==> src/rtl/io_pwr_seq.sv <==
// io_pwr_seq: IO-ring supply sequencer; 2-flop sync + debounce of pwr_ok, then staged retention release/pad enables.
// Registered outputs, no backpressure; define IO_PWR_SEQ_FAULT_EN for the sticky supply-loss FAULT state.
`timescale 1ns/1ps
module io_pwr_seq #(
  parameter int DEB_CYC = 8,
  parameter int SEQ_DLY = 4,
  parameter int N_GRP   = 4
) (
  input  logic             clk,
  input  logic             rst,
  input  logic             pwr_ok_raw,
  input  logic             seq_start,
  input  logic             fault_clr,
  output logic [N_GRP-1:0] pad_en,
  output logic             pad_ret,
  output logic             seq_done,
  output logic             pwr_fault
);

  localparam int CMAX = (DEB_CYC > SEQ_DLY) ? DEB_CYC : SEQ_DLY;
  localparam int CW   = $clog2(CMAX + 1);
  localparam logic [CW-1:0] DEB_LAST = CW'(DEB_CYC - 1);
  localparam logic [CW-1:0] SEQ_LAST = CW'(SEQ_DLY - 1);

  typedef enum logic [2:0] {
    S_OFF, S_DEB, S_RET, S_EN, S_UP, S_DOWN, S_FAULT
  } state_t;

  state_t           state_q;
  logic [CW-1:0]    cnt_q;
  logic [N_GRP-1:0] pad_en_q;
  logic             pad_ret_q;
  logic             seq_done_q;
  logic             pwr_fault_q;
  logic             sync1_q;
  logic             pwr_ok_s_q;
  logic             pok_prev_q;

  logic [N_GRP-1:0] pad_en_up_d;
  logic [N_GRP-1:0] pad_en_dn_d;
  logic             fault_trip;
  logic             supply_soft_loss;
  logic             clr_req;
  logic             stop_req;

  always_ff @(posedge clk or posedge rst) begin
    if (rst) begin
      sync1_q    <= 1'b0;
      pwr_ok_s_q <= 1'b0;
      pok_prev_q <= 1'b0;
    end else begin
      sync1_q    <= pwr_ok_raw;
      pwr_ok_s_q <= sync1_q;
      pok_prev_q <= pwr_ok_s_q;
    end
  end

`ifdef IO_PWR_SEQ_FAULT_EN
  assign fault_trip       = !pwr_ok_s_q && (state_q inside {S_RET, S_EN, S_UP, S_DOWN});
  assign supply_soft_loss = 1'b0;
  assign clr_req          = fault_clr;
`else
  // Without the fault state a supply drop just unwinds the ring in order.
  assign fault_trip       = 1'b0;
  assign supply_soft_loss = !pwr_ok_s_q;
  assign clr_req          = 1'b0;
  wire   unused_fault_clr = fault_clr;
`endif

  assign stop_req    = !seq_start || supply_soft_loss;
  assign pad_en_up_d = (pad_en_q << 1) | N_GRP'(1);
  assign pad_en_dn_d = pad_en_q >> 1;

  always_ff @(posedge clk or posedge rst) begin
    if (rst) begin
      state_q     <= S_OFF;
      cnt_q       <= '0;
      pad_en_q    <= '0;
      pad_ret_q   <= 1'b1;
      seq_done_q  <= 1'b0;
      pwr_fault_q <= 1'b0;
    end else begin
      cnt_q <= '0;
      if (fault_trip) begin
        state_q     <= S_FAULT;
        pad_en_q    <= '0;
        pad_ret_q   <= 1'b1;
        seq_done_q  <= 1'b0;
        pwr_fault_q <= 1'b1;
      end else begin
        unique case (state_q)
          S_OFF: begin
            if (pwr_ok_s_q && seq_start) state_q <= S_DEB;
          end
          S_DEB: begin
            // A high cycle counts only once pwr_ok_s was also high on the previous edge.
            if (!seq_start) begin
              state_q <= S_OFF;
            end else if (pwr_ok_s_q && pok_prev_q) begin
              if (cnt_q == DEB_LAST) begin
                state_q   <= S_RET;
                pad_ret_q <= 1'b0;
              end else begin
                cnt_q <= cnt_q + CW'(1);
              end
            end
          end
          S_RET: begin
            if (stop_req) begin
              state_q <= S_DOWN;
            end else if (cnt_q == SEQ_LAST) begin
              state_q  <= S_EN;
              pad_en_q <= N_GRP'(1);
            end else begin
              cnt_q <= cnt_q + CW'(1);
            end
          end
          S_EN: begin
            if (stop_req) begin
              state_q <= S_DOWN;
            end else if (cnt_q == SEQ_LAST) begin
              if (pad_en_q[N_GRP-1]) begin
                state_q    <= S_UP;
                seq_done_q <= 1'b1;
              end else begin
                pad_en_q <= pad_en_up_d;
              end
            end else begin
              cnt_q <= cnt_q + CW'(1);
            end
          end
          S_UP: begin
            if (stop_req) begin
              state_q    <= S_DOWN;
              seq_done_q <= 1'b0;
            end
          end
          S_DOWN: begin
            // Enables are a contiguous run from bit 0, so a right shift drops the highest one.
            if (cnt_q == SEQ_LAST) begin
              if (pad_en_q != '0) begin
                pad_en_q <= pad_en_dn_d;
              end else begin
                state_q   <= S_OFF;
                pad_ret_q <= 1'b1;
              end
            end else begin
              cnt_q <= cnt_q + CW'(1);
            end
          end
          S_FAULT: begin
            if (clr_req) begin
              state_q     <= S_OFF;
              pwr_fault_q <= 1'b0;
            end
          end
          default: state_q <= S_OFF;
        endcase
      end
    end
  end

  assign pad_en    = pad_en_q;
  assign pad_ret   = pad_ret_q;
  assign seq_done  = seq_done_q;
  assign pwr_fault = pwr_fault_q;

endmodule

==> config.mk <==
export PLATFORM = asap7
export DESIGN_NAME = io_pwr_seq
export DESIGN_NICKNAME = d
export VERILOG_FILES = /design/src/rtl/io_pwr_seq.sv
export SDC_FILE = /design/constraint.sdc
export NUM_CORES = 1
export LEC_CHECK = 0
export BUFFER_PORTS_ARGS = -buffer_cell BUFx2_ASAP7_75t_R
export CAP_MARGIN = 30
export CORE_UTILIZATION = 24
export CORNER = TC
export DETAILED_ROUTE_END_ITERATION = 16
export MAX_ROUTING_LAYER = M5
export PLACE_DENSITY_LB_ADDON = 0.3
export SETUP_SLACK_MARGIN = 2.0
export SLEW_MARGIN = 10
export SYNTH_ARGS = -nofsm -noshare
export SYNTH_HDL_FRONTEND = slang
export SYNTH_SLANG_ARGS = --single-unit
==> constraint.sdc <==
# times in ps, capacitances in fF
create_clock -name clk -period 750 [get_ports clk]
set_input_delay 150 -clock clk [delete_from_list [all_inputs] [get_ports clk]]
set_output_delay 150 -clock clk [all_outputs]
set_load 1 [all_outputs]
==> asap7_excerpts/config.mk <==
# Some lines of asap7/config.mk
# A value set with ?= is a default, which the design's own settings replace.
export DONT_USE_CELLS          = *x1p*_ASAP7* *xp*_ASAP7*
export DONT_USE_CELLS          += SDF* ICG*
export MIN_ROUTING_LAYER       ?= M2
export MIN_CLK_ROUTING_LAYER   ?= M4
export MAX_ROUTING_LAYER       ?= M7
==> asap7_excerpts/tech.lef <==
# Some lines of asap7/lef/asap7_tech_1x_201209.lef
LAYER M1
  TYPE ROUTING ;
  DIRECTION VERTICAL ;
  PITCH 0.036 ;
  WIDTH 0.018 ;
END M1
LAYER M2
  TYPE ROUTING ;
  DIRECTION HORIZONTAL ;
  WIDTH 0.018 ;
  PITCH 0.045 0.036 ;
END M2
LAYER M3
  TYPE ROUTING ;
  DIRECTION VERTICAL ;
  PITCH 0.036 ;
  WIDTH 0.018 ;
END M3
LAYER M4
  TYPE ROUTING ;
  DIRECTION HORIZONTAL ;
  PITCH 0.048 ;
  WIDTH 0.024 ;
END M4
LAYER M5
  TYPE ROUTING ;
  DIRECTION VERTICAL ;
  PITCH 0.048 ;
  WIDTH 0.024 ;
END M5
LAYER M6
  TYPE ROUTING ;
  DIRECTION HORIZONTAL ;
  PITCH 0.064 ;
  WIDTH 0.032 ;
END M6
LAYER M7
  TYPE ROUTING ;
  DIRECTION VERTICAL ;
  PITCH 0.064 ;
  WIDTH 0.032 ;
  TYPE ROUTING ;
  DIRECTION VERTICAL ;
END M7
# Some lines of asap7/lef/asap7sc7p5t_28_R_1x_220121a.lef
SITE asap7sc7p5t
  CLASS CORE ;
  SIZE 0.054 BY 0.270 ;
END asap7sc7p5t
==> asap7_excerpts/setRC.tcl <==
# Some lines of asap7/setRC.tcl
# Resistance in kohm and capacitance in fF, per um of wire. Final timing uses extracted values instead.
set_layer_rc -layer M2 -resistance 4.62311E-02 -capacitance 1.84542E-01
set_layer_rc -layer M3 -resistance 3.63251E-02 -capacitance 1.53955E-01
set_layer_rc -layer M4 -resistance 2.03083E-02 -capacitance 1.89434E-01
set_layer_rc -layer M5 -resistance 1.93005E-02 -capacitance 1.71593E-01
set_layer_rc -layer M6 -resistance 1.18619E-02 -capacitance 1.76146E-01
set_layer_rc -layer M7 -resistance 1.25311E-02 -capacitance 1.47030E-01
set_wire_rc -signal -resistance 3.23151E-02 -capacitance 1.73323E-01
set_wire_rc -clock -resistance 5.13971E-02 -capacitance 1.44549E-01
==> asap7_excerpts/cells.lib <==
/* An excerpt, not the whole library; the values are those that the flow read. Cells: for some kinds
   of gate, the type with the most instances after synthesis of the first run. Some cells of the
   worst setup path after layout of the first run are included. Some of that path's arcs have their
   delay table, with only the index points near the path's slews and loads. The other tables are
   samples, cut to their first index points. All files have the units and conditions of the first.
   Other cells, attributes and tables are omitted. */
/* asap7/lib/NLDM/asap7sc7p5t_INVBUF_RVT_TT_nldm_220122.lib.gz */
library (asap7sc7p5t_INVBUF_RVT_TT_nldm_211120) {
  delay_model : table_lookup;
  capacitive_load_unit (1,ff);
  leakage_power_unit : "1pW";
  time_unit : "1ps";
  voltage_unit : "1V";
  nom_temperature : 25;
  nom_voltage : 0.7;
  operating_conditions (PVT_0P7V_25C) {
    process : 1;
    temperature : 25;
    voltage : 0.7;
  }
  lu_table_template (delay_template_7x7_x1) {
    variable_1 : input_net_transition;
    variable_2 : total_output_net_capacitance;
  }
  cell (BUFx2_ASAP7_75t_R) {
    area : 0.0729;
    pin (Y) {
      direction : output;
      function : "A";
      max_capacitance : 92.16;
      timing () {
        related_pin : "A";
        timing_sense : positive_unate;
        timing_type : combinational;
        cell_rise (delay_template_7x7_x1) {
          index_1 ("10, 20, 40");
          index_2 ("1.44, 2.88");
          values ( \
            "18.9382, 22.2233", \
            "22.2077, 25.515", \
            "27.6291, 31.04" \
          );
        }
      }
    }
    pin (A) {
      direction : input;
      capacitance : 0.534279;
      rise_capacitance : 0.534279;
      fall_capacitance : 0.53423;
    }
  }
  cell (INVx1_ASAP7_75t_R) {
    area : 0.04374;
    leakage_power () {
      value : 51.1588;
    }
    pin (Y) {
      direction : output;
      function : "!A";
      max_capacitance : 46.08;
      timing () {
        related_pin : "A";
        timing_sense : negative_unate;
        timing_type : combinational;
        cell_rise (delay_template_7x7_x1) {
          index_1 ("40, 80");
          index_2 ("1.44, 2.88");
          values ( \
            "20.6986, 28.2361", \
            "28.1233, 38.7407" \
          );
        }
      }
    }
    pin (A) {
      direction : input;
      capacitance : 0.619928;
      rise_capacitance : 0.619928;
      fall_capacitance : 0.619647;
    }
  }
}
/* asap7/lib/NLDM/asap7sc7p5t_SEQ_RVT_TT_nldm_220123.lib */
library (asap7sc7p5t_SEQ_RVT_TT_nldm_220123) {
  lu_table_template (delay_template_7x7) {
    variable_1 : input_net_transition;
    variable_2 : total_output_net_capacitance;
  }
  power_lut_template (passive_power_template_7x1) {
    variable_1 : input_transition_time;
  }
  cell (DFFASRHQNx1_ASAP7_75t_R) {
    area : 0.37908;
    leakage_power () {
      value : 288.555;
    }
    pin (QN) {
      direction : output;
      function : "IQN";
      max_capacitance : 46.08;
      timing () {
        related_pin : "CLK";
        timing_sense : non_unate;
        timing_type : rising_edge;
        cell_fall (delay_template_7x7) {
          index_1 ("20, 40");
          index_2 ("5.76, 11.52");
          values ( \
            "85.7377, 107.359", \
            "91.4094, 113.046" \
          );
        }
      }
    }
    pin (CLK) {
      direction : input;
      capacitance : 0.462899;
      rise_capacitance : 0.462899;
      fall_capacitance : 0.461096;
      internal_power () {
        when : "(!D * !RESETN * !SETN * !QN)";
        rise_power (passive_power_template_7x1) {
          index_1 ("5, 10, 20");
          values ( \
            "0.267014, 0.264108, 0.259228" \
          );
        }
      }
    }
    pin (D) {
      direction : input;
      capacitance : 0.561679;
      rise_capacitance : 0.561679;
      fall_capacitance : 0.558755;
    }
    pin (RESETN) {
      direction : input;
      capacitance : 0.73979;
      rise_capacitance : 0.73979;
      fall_capacitance : 0.737324;
    }
    pin (SETN) {
      direction : input;
      capacitance : 1.07945;
      rise_capacitance : 1.07724;
      fall_capacitance : 1.07945;
    }
    ff (IQN,IQNN) {
      clear : "!SETN";
      clocked_on : "CLK";
      next_state : "!D";
      preset : "!RESETN";
    }
  }
}
/* asap7/lib/NLDM/asap7sc7p5t_SIMPLE_RVT_TT_nldm_211120.lib.gz */
library (asap7sc7p5t_SIMPLE_RVT_TT_nldm_211120) {
  cell (NAND2x1_ASAP7_75t_R) {
    area : 0.08748;
    leakage_power () {
      value : 91.2355;
    }
    pin (Y) {
      direction : output;
      function : "(!A) + (!B)";
      max_capacitance : 46.08;
    }
    pin (A) {
      direction : input;
      capacitance : 0.990183;
      rise_capacitance : 0.990183;
      fall_capacitance : 0.953971;
    }
    pin (B) {
      direction : input;
      capacitance : 0.990331;
      rise_capacitance : 0.988843;
      fall_capacitance : 0.990331;
    }
  }
}
-- Yosys cells after proc, flatten, opt, wreduce, memory -nomap -nowiden
Index checks and enable logic that the tools add are counted.
- register bits after elaboration: 16
- bits of input ports: 5
- word-level logic and storage cells: 92
- add/sub/neg operators: 1
- eq/ne operators: 27
- multiplexer cells: 38
- bitwise logic cells: 1
- reductions and logical operators: 16
- operators by type and width (cell ; count):
    $mux 4 ; 12
    $mux 3 ; 12
    $ne 2x2->1 const B ; 14
    $pmux 4 s3 ; 2
    $pmux 3 s7 ; 1
    $ne 3x3->1 const B ; 5
    $reduce_and 10->1 ; 1
    $eq 3x3->1 const B ; 3
    $mux 1 ; 9
    $reduce_and 8->1 ; 1
    $reduce_and 7->1 ; 1
    $eq 3x2->1 const B ; 2
    $reduce_and 6->1 ; 1
    $reduce_and 5->1 ; 1
    $add 4x1->4 const B ; 1
    $eq 4x2->1 const B ; 1
    $eq 4x3->1 const B ; 1
    $pmux 1 s2 ; 2
    $reduce_bool 2->1 ; 2
    $reduce_bool 4->1 ; 1
    $eq 3x1->1 const B ; 1
    $logic_not 3->1 ; 1
    $reduce_bool 3->1 ; 1
    $logic_and 1x1->1 ; 2
    4 further kinds ; 5

-- Depth between registers and ports, before layout
Gate-level depths: netlist of the first run.
- depth after elaboration: 5
- mapped depth: 6
- gate-level depth less buffers: 5

-- Worst setup path before layout of the first run
OpenSTA, ideal clock, no wires.
- path type: input -> register
- start point: input port seq_start
- end point: register state_q[0]
- library setup time: 8.5 ps
- data arrival time: 303.1 ps
- required time: 741.5 ps
- path slack: 438.4 ps
- stages on the path: 5
- cell sequence: INVx1 OA211x2 AO221x2 OR4x1 OA211x2
- word-level cells in the longest chain between the ends: 4
- elaborated cells between the ends (all ways): 15
- those cells by class: eq/ne: 7; mux: 4; reduce/logical: 4
- RTL lines (what ; RTL line ; text):
    from (decl) ; 12 ; input logic seq_start,
    $logic_not 1->1 ; -- ;
    $logic_or 1x1->1 ; 70 ; assign stop_req = !seq_start || supply_soft_loss;
    $ne 3x3->1 (no line), or another cell as far along ; -- ;
    $reduce_and 10->1 (no line) / $pmux 3 s7 (equally long branches) ; -- ;
    to (signal assigned) ; 76 ; state_q <= S_OFF;
    to (signal assigned) ; 85 ; state_q <= S_FAULT;
    to (signal assigned) ; 93 ; if (pwr_ok_s_q && seq_start) state_q <= S_DEB;
    to (decl) ; 29 ; state_t state_q;
Parallel ways exist; a longest one is shown, timed or not.
A chain may end at the register's enable or synchronous reset.

-- Worst setup path in the final report of the first run
- start point: register pad_en_q[3] (netlist: pad_en[3])
- end point: output port pad_en[3]
- RTL lines (what ; RTL line ; text):
    from (decl) ; 31 ; logic [N_GRP-1:0] pad_en_q;
    from (signal assigned) ; 126 ; pad_en_q <= pad_en_up_d;
    from (signal assigned) ; 142 ; pad_en_q <= pad_en_dn_d;
    to (decl) ; 14 ; output logic [N_GRP-1:0] pad_en,
No word-level cell between the ends.

-- Use of the excerpt's cells after synthesis of the first run
- cells by type (cell ; count ; total area (um^2)):
    DFFASRHQNx1 ; 16 ; 6.065
    INVx1 ; 14 ; 0.612
    NAND2x1 ; 11 ; 0.962
    BUFx2 ; 3 ; 0.219
    types not in the excerpt (28) ; 70 ; 7.567
    all cells ; 114 ; 15.426

-- Worst setup path after layout of the first run, arc by arc
Loads are pin plus wire capacitance. Wire resistance can move a delay away from a plain table lookup.
- path type: register -> output
- clock arrival at the launching flip-flop: 43.5 ps
- arcs (cell ; pins ; transitions ; input wire delay (ps) ; input transition (ps) ; fanout ; load capacitance (fF) ; arc delay (ps) ; output arrival (ps)):
    DFFASRHQNx1 ; CLK to QN ; rise to fall ; 0.0 ; 28.1 ; 7 ; 6.56 ; 90.5 ; 134.0
    INVx1 ; A to Y ; fall to rise ; 0.9 ; 63.8 ; 3 ; 2.08 ; 29.2 ; 164.1
    BUFx2 ; A to Y ; rise to rise ; 0.1 ; 34.7 ; 1 ; 1.16 ; 25.5 ; 189.6
- data arrival time: 189.7 ps
- required time: 600.0 ps
- path slack: 410.3 ps

==> out/metrics.csv, run 1 <==
stage,metric,value,unit
floorplanning,die footprint,100,sq um
clocking,clock transition at the registers of the reported paths,28,ps
sta,Setup TNS,0,ps
finish,multi-input logic area,8.03,sq um
power,total power per unit cell area,4930,nW/um^2
synth,synthesized area,15.4,sq um
route,DR WL/cell,1.46,um
setup_path,Setup crit start,pad_en[3],
clocking,CTS tree,built,
synth,synth warn,1,
synth,syn avg cell area,0.135,sq um
sta,Worst-Margin Slew,140,ps
route,post-detailed-route count of antenna-violating nets,0,
clocking,CTS buffer count,3,
setup_path,Top Family by Delay on Critical Path,flip-flops,
setup_path,Worst Setup Path Type,flip-flop to output port,
finish,Fillers,304,
route,DRT M2 WL,121,um
sta,RSZ-0062 raised after global routing,false,
finish,nets,143,
place,IO Port Bufs,9,
finish,share of cells above drive strength 1,30.1,%
clocking,CTS root buf,BUFx2,
sta,min Tclk post-route,340,ps
clocking,Post CTS Setup Buffer Count,0,
power,static leakage,12.5,nW
global_route,global route overflow,0,
floorplanning,io pins,12,
place,DPL Wire Length,214,um
place,post-place setup slack,403,ps
place,Area after DPL,17.9,sq um
flow_run,max-cap violations,0,
sta,Final Hold Fails,0,
worst_hold_path,Hold Path Origin,sync1_q,
sta,max_slew headroom,56.2,%
route,drt drc,0,
route,M4 WL,17,um
route,DR WL M3,137,um
route,Vias/cell,5.54,
finish,Reg area,6.07,sq um
route,DR iter-0 viols,20,
floorplanning,Die W,10.0,um
sta,Fin Clk Skew,4.08,ps
worst_hold_path,min-delay worst type,flip-flop to flip-flop,
global_route,first-pass GRT wire length,476,um
sta,"Setup violations, final",0,
setup_path,CP Data Arrival Time,190,ps
finish,number of diodes,0,
outcome,outcome,finished clean,
clocking,Max clock buf depth,2,
global_route,largest net degree at the start of global routing,17,
synth,Netlist cell types,32,
clocking,"Hold-fix buffers, CTS",0,
floorplanning,Core ar.,62.2,sq um
synth,share of the yosys chip area belonging to registers,39.3,%
global_route,vias in the first global route,1038,
synth,Syn Inst Count,114,
floorplanning,Row Count,29,
setup_path,crit path cell chain,INVx1 > BUFx2,
synth,post-synthesis register bit count,16,
setup_path,r2r startpoint,state_q[1],
floorplanning,Initial Utilization,24.8,%
synth,Synth area leaders,"DFFASRHQNx1 (39%), NAND2x1 (6.2%), AND4x1 (5.3%)",
clocking,total clock sinks,16,
place,routability cong.,0.580,
synth,biggest area consumer among synthesized cells,DFFASRHQNx1,
finish,"commonest cells after routing, fill and taps aside","DFFASRHQNx1 (16), TIEHIx1 (16), INVx1 (14)",
sta,PnR worst setup slack,410,ps
route,1st-pass router iterations,3,
setup_path,highest-delay cell along the critical path,DFFASRHQNx1,
clocking,worst skew pair latency,44,ps
route,Via Count,1075,
sta,fmax,2940,MHz
finish,design area,18.1,sq um
clocking,post-cts sizing count,0,
floorplanning,die height,10.0,um
setup_path,worst path bufs/invs,2,
setup_path,Critical Path Sink Type,output port,
global_route,GR Util All Layers,4.90,%
setup_path,"Req. time, crit path",600,ps
setup_path,Worst Path Max Fanout,7,
setup_path,crit path launch type,flip-flop,
finish,synth-to-layout area growth,17.6,%
route,final WL,283,um
synth,post-synth top area share,39.3,%
setup_path,CP max stage delay,91,ps
power,Max VDD drop,0.000838,V
sta,Final period util,45.3,%
clocking,CTS H-tree lvls,1,
sta,Pins Over Slew Limit,0,
==> final cells by class <==
| type | instances | share of cell area [%] |
|---|---|---|
| Sequential cell | 16 | 33.4 |
| Clock buffer | 3 | 1.21 |
| Multi-Input combinational cell | 75 | 44.3 |
| Inverter | 16 | 4.02 |
| Tie cell | 17 | 4.10 |
| Tap cell | 58 | 9.32 |
| Timing Repair Buffer | 9 | 3.62 |
==> flip-flops by register name, summed over array words and instances, names as in the netlist <==
| signal | flops |
|---|---|
| cnt_q | 4 |
| pad_en | 4 |
| pad_ret | 1 |
| pok_prev_q | 1 |
| pwr_ok_s_q | 1 |
| seq_done | 1 |
| state_q | 3 |
| sync1_q | 1 |
==> synthesized netlist by cell type <==
cell	n
AO22x2	1
OA211x2	3
OA21x2	6
AOI22x1	1
INVx2	2
OAI21x1	1
OR2x2	3
BUFx6f	2
AND3x1	3
AO21x1	7
OR4x1	6
BUFx2	3
NOR2x1	2
NAND2x1	11
AND5x1	1
OAI22x1	1
AND2x4	1
DFFASRHQNx1	16
OR3x2	1
AO211x2	3
AO32x1	1
AND4x1	8
AOI21x1	1
TIEHIx1	1
INVx1	14
OR2x6	1
OR3x1	4
AO221x2	1
TIELOx1	1
AND2x2	6
AO221x1	1
XOR2x2	1
==> layer usage <==
layer / track usage [%] / vias up / share of wire, %
M1: - / 427 / -
M2: 8.59 / 600 / 43
M3: 7.35 / 41 / 48
M4: 1.55 / 7 / 6.0
M5: 0.809 / 0 / 2.1
M6: - / 0 / 0
M7: - / - / 0
==> power by group <==
part           total [mW]  internal, mW  switching [mW]  leakage [nW]
clock              0.0117       0.00417         0.00750         0.205
sequential         0.0340        0.0239          0.0101          2.54
combinational      0.0437        0.0224          0.0213          9.78
==> through the flow <==
| step | hold WS [ps] | power [mW] | util (%) | std cells |
|---|---|---|---|---|
| 2_1_floorplan | 46.6 | 0.0753 | - | 129 |
| 3_3_place_gp | 47.1 | 0.0773 | 28.8 | 191 |
| 3_5_place_dp | 48.2 | 0.0781 | 28.8 | 191 |
| 4_1_cts | 47.0 | 0.0899 | 29.2 | 194 |
| 5_1_grt | 49.0 | 0.0940 | 29.2 | 194 |
| 6_report | 46.4 | 0.0893 | 29.2 | 194 |
==> worst paths after layout <==
kind / to / depth (start not counted) / slack, ps
max: pad_en[3] / 2 / 410
min: pwr_ok_s_q / 1 / 46
max reg2reg: state_q[0] / 5 / 438
min reg2reg: pwr_ok_s_q / 1 / 46
max in group asynchronous: pad_ret / 2 / 550
min in group asynchronous: state_q[1] / 2 / 135
==> kinds of logic (layout without fill, tap and decap cells) <==
family	Yosys count	count (layout)	share of synthesized area [%]
other	2	17	0.567
AND/OR/NAND/NOR	47	47	29.2
AO/OA/AOI/OAI	27	27	21.8
XOR/XNOR	1	1	1.04
buffers and inverters	21	28	8.03
flip-flops	16	16	39.3
No activity file was read; power rests on OpenSTA's default activity.
==> inputs of run 2 (changes only) <==
clock period = 280 ps   (was 750 ps; I/O delays follow)
==> out/metrics.csv, run 2 (synthesis gave the netlist of run 1 again) <==
stage,metric,value,unit,change
clocking,CTS buffer count,3,,unchanged
route,Vias/cell,5.51,,-0.53%
setup_path,worst path bufs/invs,0,,-2
power,static leakage,14.9,nW,+19%
finish,number of diodes,0,,unchanged
sta,Setup TNS,0,ps,unchanged
route,1st-pass router iterations,2,,-1
setup_path,crit path cell chain,OR3x1 > OR4x1 > AO22x2 > OR4x1 > OA211x2,,
setup_path,crit path launch type,flip-flop,,
sta,fmax,3670,MHz,
setup_path,Worst Path Max Fanout,5,,-2
floorplanning,Row Count,29,,unchanged
global_route,GR Util All Layers,5.08,%,+0.19 points
clocking,clock transition at the registers of the reported paths,27,ps,about the same
route,M4 WL,21,um,+24%
power,combinational fraction of design power,59.0,%,+10 points
route,final WL,314,um,+11%
place,IO Port Bufs,9,,unchanged
clocking,post-cts sizing count,0,,unchanged
setup_path,r2r startpoint,cnt_q[2],,
finish,synth-to-layout area growth,26.1,%,
worst_hold_path,min-delay worst type,input pin to flip-flop,,
finish,nets,158,,+10%
finish,"commonest cells after routing, fill and taps aside","DFFASRHQNx1 (16), TIEHIx1 (16), BUFx3 (15)",,
floorplanning,Initial Utilization,24.8,%,unchanged
setup_path,Top Family by Delay on Critical Path,simple AND/OR/NAND/NOR gates,,
route,Highest Signal Layer,M5,,
clocking,total clock sinks,16,,unchanged
floorplanning,die height,10.0,um,unchanged
global_route,global route overflow,0,,unchanged
sta,minimum hold slack,9.13,ps,-37.3 ps
outcome,outcome,finished clean,,
worst_hold_path,Hold EP,sync1_q,,
setup_path,CP Data Arrival Time,312,ps,+123 ps
setup_path,highest-delay cell along the critical path,DFFASRHQNx1,,
power,Int Pwr,154,uW,+200%
floorplanning,die footprint,100,sq um,unchanged
route,post-detailed-route count of antenna-violating nets,0,,unchanged
setup_path,Critical Path Sink Type,flip-flop,,
worst_hold_path,Hold Path Origin,pwr_ok_raw,,
sta,RSZ-0062 raised after global routing,false,,
clocking,CTS tree,built,,
global_route,vias in the first global route,1099,,+5.9%
sta,"Setup violations, final",0,,unchanged
clocking,worst skew pair latency,44,ps,about the same
sta,max_slew headroom,76.1,%,+20 points
flow_run,max-cap violations,0,,unchanged
setup_path,Worst Setup Path Type,flip-flop to flip-flop,,
clocking,"Hold-fix buffers, CTS",0,,unchanged
clocking,CTS H-tree lvls,1,,unchanged
route,drt drc,0,,unchanged
power,Max VDD drop,0.00267,V,+220%
sta,min Tclk post-route,273,ps,
worst_hold_path,hold path cells,1,,unchanged
finish,share of cells above drive strength 1,37.1,%,+6.9 points
sta,Final period util,97.4,%,
power,overall power,264,uW,+200%
clocking,Max clock buf depth,2,,unchanged
global_route,first-pass GRT wire length,499,um,+4.8%
power,Clock power frac,12.0,%,-1.1 points
power,Psw,110,uW,+180%
power,sequential share of power,29.0,%,-9.1 points
sta,Final Hold Fails,0,,unchanged
setup_path,CP max stage delay,77,ps,-14 ps
power,total power per unit cell area,13600,nW/um^2,+180%
global_route,largest net degree at the start of global routing,11,,-6
route,DR WL/cell,1.50,um,+3.0%
sta,Fin Clk Skew,3.50,ps,-0.582 ps
sta,Pins Over Slew Limit,0,,unchanged
route,Via Count,1152,,+7.2%
setup_path,R2R Path End,state_q[0],,
setup_path,"Req. time, crit path",320,ps,-280 ps
setup_path,r2r setup slk,7,ps,-431 ps
route,DR iter-0 viols,20,,unchanged
sta,Worst-Margin Slew,76.5,ps,-63.7 ps
clocking,CTS root buf,BUFx2,,
setup_path,Reg2Reg Depth,5,,unchanged
route,DRT M2 WL,125,um,+3.3%
place,DPL Wire Length,245,um,+14%
route,DR WL M3,159,um,+16%
floorplanning,Die W,10.0,um,unchanged
power,switch share,41.7,%,-1.8 points
floorplanning,io pins,12,,unchanged
setup_path,cell mode on critical path,OR4x1,,
floorplanning,Core ar.,62.2,sq um,unchanged
place,routability cong.,0.607,,+4.7%
==> run 2: area by class of cell <==
cell class | instances | area, sq um
clock buffer | 3 | 0.219
timing repair buffer | 24 | 1.97
fill | 313 | 42.7
tie | 17 | 0.744
multi-input combinational | 75 | 8.03
tap | 58 | 1.69
inverter | 16 | 0.729
sequential | 16 | 6.07
==> run 2: worst max-delay path by stage <==
stage | startpoint | end | cells past startpoint
after floorplan | state_q[0] | state_q[0] | 6
after global placement | cnt_q[2] | state_q[0] | 5
after detailed placement | cnt_q[2] | state_q[0] | 5
after CTS | cnt_q[2] | state_q[0] | 5
after global routing | cnt_q[1] | state_q[0] | 5
final | cnt_q[2] | state_q[0] | 5
==> run 2: timing repair <==
item	CTS	global route
setup endpoints to repair	0	1
endpoints found under the hold margin	0	0
setup buffers	0	1
==> run 2: metrics by stage <==
stage | cell area, sq um | util [%] | worst slack [ps] | std cells
after floorplan | 16.1 | - | 12.0 | 129
after global placement | 19.1 | 30.8 | 10.8 | 205
after detailed placement | 19.1 | 30.8 | 8.96 | 205
after CTS | 19.4 | 31.2 | 5.10 | 208
after global routing | 19.4 | 31.3 | 2.48 | 209
final | 19.4 | 31.3 | 7.24 | 209
==> run 2: metal layers <==
layer | track usage, % | vias up
M1 | - | 457
M2 | 8.31 | 624
M3 | 8.11 | 64
M4 | 1.55 | 7
M5 | 0.936 | 0
M6 | - | 0
M7 | - | -
==> run 2: power groups by stage <==
stage	sequential (mW)	combinational, mW	clock (mW)
floorplan	0.0772	0.124	0
global placement	0.0782	0.152	0
detailed placement	0.0786	0.154	0
CTS	0.0770	0.155	0.0330
global route	0.0778	0.162	0.0351
finish	0.0765	0.156	0.0316
==> inputs of run 3 (changes only) <==
CTS_BUF_LIST = BUFx16f_ASAP7_75t_R   (was not set)
==> out/metrics.csv, run 3 (synthesis gave the netlist of run 1 again) <==
stage,metric,value,unit,change
route,Via Count,1147,,-0.43%
finish,fin util,32.3,%,+1.1 points
setup_path,Worst Setup Path Type,flip-flop to flip-flop,,
route,DR iter-0 viols,27,,+35%
outcome,outcome,finished clean,,
global_route,vias in the first global route,1078,,-1.9%
floorplanning,die footprint,100,sq um,unchanged
sta,RSZ-0062 raised after global routing,false,,
finish,share of cells above drive strength 1,36.7,%,-0.42 points
global_route,GR Util All Layers,5.03,%,-0.047 points
sta,max_slew headroom,76.2,%,+0.10 points
clocking,total clock sinks,16,,unchanged
route,Vias/cell,5.51,,about the same
place,routability cong.,0.607,,unchanged
setup_path,crit path launch type,flip-flop,,
clocking,Max clock buf depth,2,,unchanged
clocking,Post CTS Setup Buffer Count,0,,unchanged
sta,Fin Clk Skew,1.78,ps,-1.72 ps
route,post-detailed-route count of antenna-violating nets,0,,unchanged
clocking,CTS buffer count,3,,unchanged
flow_run,max-cap violations,0,,unchanged
power,total power per unit cell area,16600,nW/um^2,+22%
setup_path,R2R Path End,state_q[0],,
floorplanning,Die W,10.0,um,unchanged
floorplanning,Initial Utilization,24.8,%,unchanged
clocking,post-cts sizing count,0,,unchanged
setup_path,Critical Path Sink Type,flip-flop,,
finish,Fillers,310,,-0.96%
finish,nets,157,,-0.63%
worst_hold_path,hold path cells,1,,unchanged
floorplanning,Row Count,29,,unchanged
global_route,global route overflow,0,,unchanged
floorplanning,die height,10.0,um,unchanged
floorplanning,io pins,12,,unchanged
sta,Setup TNS,0,ps,unchanged
clocking,CTS H-tree lvls,1,,unchanged
sta,Final Hold Fails,0,,unchanged
finish,"commonest cells after routing, fill and taps aside","DFFASRHQNx1 (16), TIEHIx1 (16), INVx1 (14), BUFx3 (14), NAND2x1 (11)",,
setup_path,Reg2Reg Depth,5,,unchanged
route,final WL,306,um,-2.5%
sta,"Setup violations, final",0,,unchanged
route,drt drc,0,,unchanged
power,static leakage,16.0,nW,+7.5%
finish,synth-to-layout area growth,30.3,%,
route,1st-pass router iterations,2,,unchanged
clocking,clock transition at the registers of the reported paths,9,ps,-18 ps
clocking,"Hold-fix buffers, CTS",0,,unchanged
route,DR WL/cell,1.47,um,-2.1%
sta,Final period util,97.4,%,about the same
setup_path,CP Data Arrival Time,302,ps,-10 ps
worst_hold_path,Hold Path Origin,pwr_ok_raw,,
power,Max VDD drop,0.00350,V,+31%
place,DPL Wire Length,245,um,unchanged
setup_path,"Req. time, crit path",310,ps,-10 ps
setup_path,r2r startpoint,cnt_q[2],,
clocking,CTS tree,built,,
sta,Worst-Margin Slew,76.2,ps,-0.318 ps
worst_hold_path,Hold EP,sync1_q,,
clocking,worst skew pair latency,37,ps,-7 ps
sta,Pins Over Slew Limit,0,,unchanged
sta,fmax,3670,MHz,about the same
global_route,first-pass GRT wire length,490,um,-1.8%
finish,number of diodes,0,,unchanged
worst_hold_path,min-delay worst type,input pin to flip-flop,,
place,IO Port Bufs,9,,unchanged
setup_path,Worst Path Max Fanout,5,,unchanged
floorplanning,Core ar.,62.2,sq um,unchanged
sta,min Tclk post-route,273,ps,-0.149 ps
clocking,CTS root buf,BUFx16f,,
global_route,largest net degree at the start of global routing,11,,unchanged
setup_path,r2r setup slk,7,ps,about the same
-- run 3: power by group --
| group | internal, mW | switching (mW) |
|---|---|---|
| registers | 0.0649 | 0.0125 |
| clock network | 0.0740 | 0.0270 |
| logic | 0.0786 | 0.0761 |
| total | 0.218 | 0.116 |
-- run 3: per-stage QoR --
stage               power [mW]  hold slack (ps)  instances  worst slack [ps]  area (sq um)
detailed placement       0.233             47.9        205              8.96          19.1
global placement         0.231             47.2        205              10.8          19.1
finish                   0.333             22.2        208              7.39          20.1
floorplan                0.202             45.6        129              12.0          16.1
global route             0.345             21.2        208              2.27          20.1
CTS                      0.335             21.7        208              7.32          20.1
-- run 3: worst max-delay path by stage --
| stage | from | end | slack [ps] | cells after the start |
|---|---|---|---|---|
| after floorplan | state_q[0] | state_q[0] | 12 | 6 |
| final | cnt_q[2] | state_q[0] | 7 | 5 |
| after global placement | cnt_q[2] | state_q[0] | 11 | 5 |
| after detailed placement | cnt_q[2] | state_q[0] | 9 | 5 |
| after CTS | cnt_q[2] | state_q[0] | 7 | 5 |
| after global routing | cnt_q[1] | state_q[0] | 2 | 5 |
-- run 3: critical path, stage by stage (launching register included) --
cell and delay (ps):
DFFASRHQNx1 73, OR3x1 42, OR4x1 40, AO22x2 35, OR4x1 38, OA211x2 37
-- run 3: area by class of cell --
type                    instances  area (sq um)  area share (%)
well taps                      58          1.69            8.41
repair buffers                 23          1.88            9.35
flip-flops and latches         16          6.07            30.2
clock buffers                   3         0.962            4.79
tie cells                      17         0.744            3.70
inverters                      16         0.729            3.63
multi-input cells              75          8.03            40.0
-- run 3: metal layers --
| metal | up-vias | GRT usage (%) | routed length, um |
|---|---|---|---|
| M1 | 455 | - | - |
| M2 | 624 | 8.31 | 127 |
| M3 | 60 | 7.95 | 154 |
| M4 | 8 | 1.51 | 19 |
| M5 | 0 | 0.979 | 5 |
| M6 | 0 | - | 0 |
| M7 | - | - | 0 |
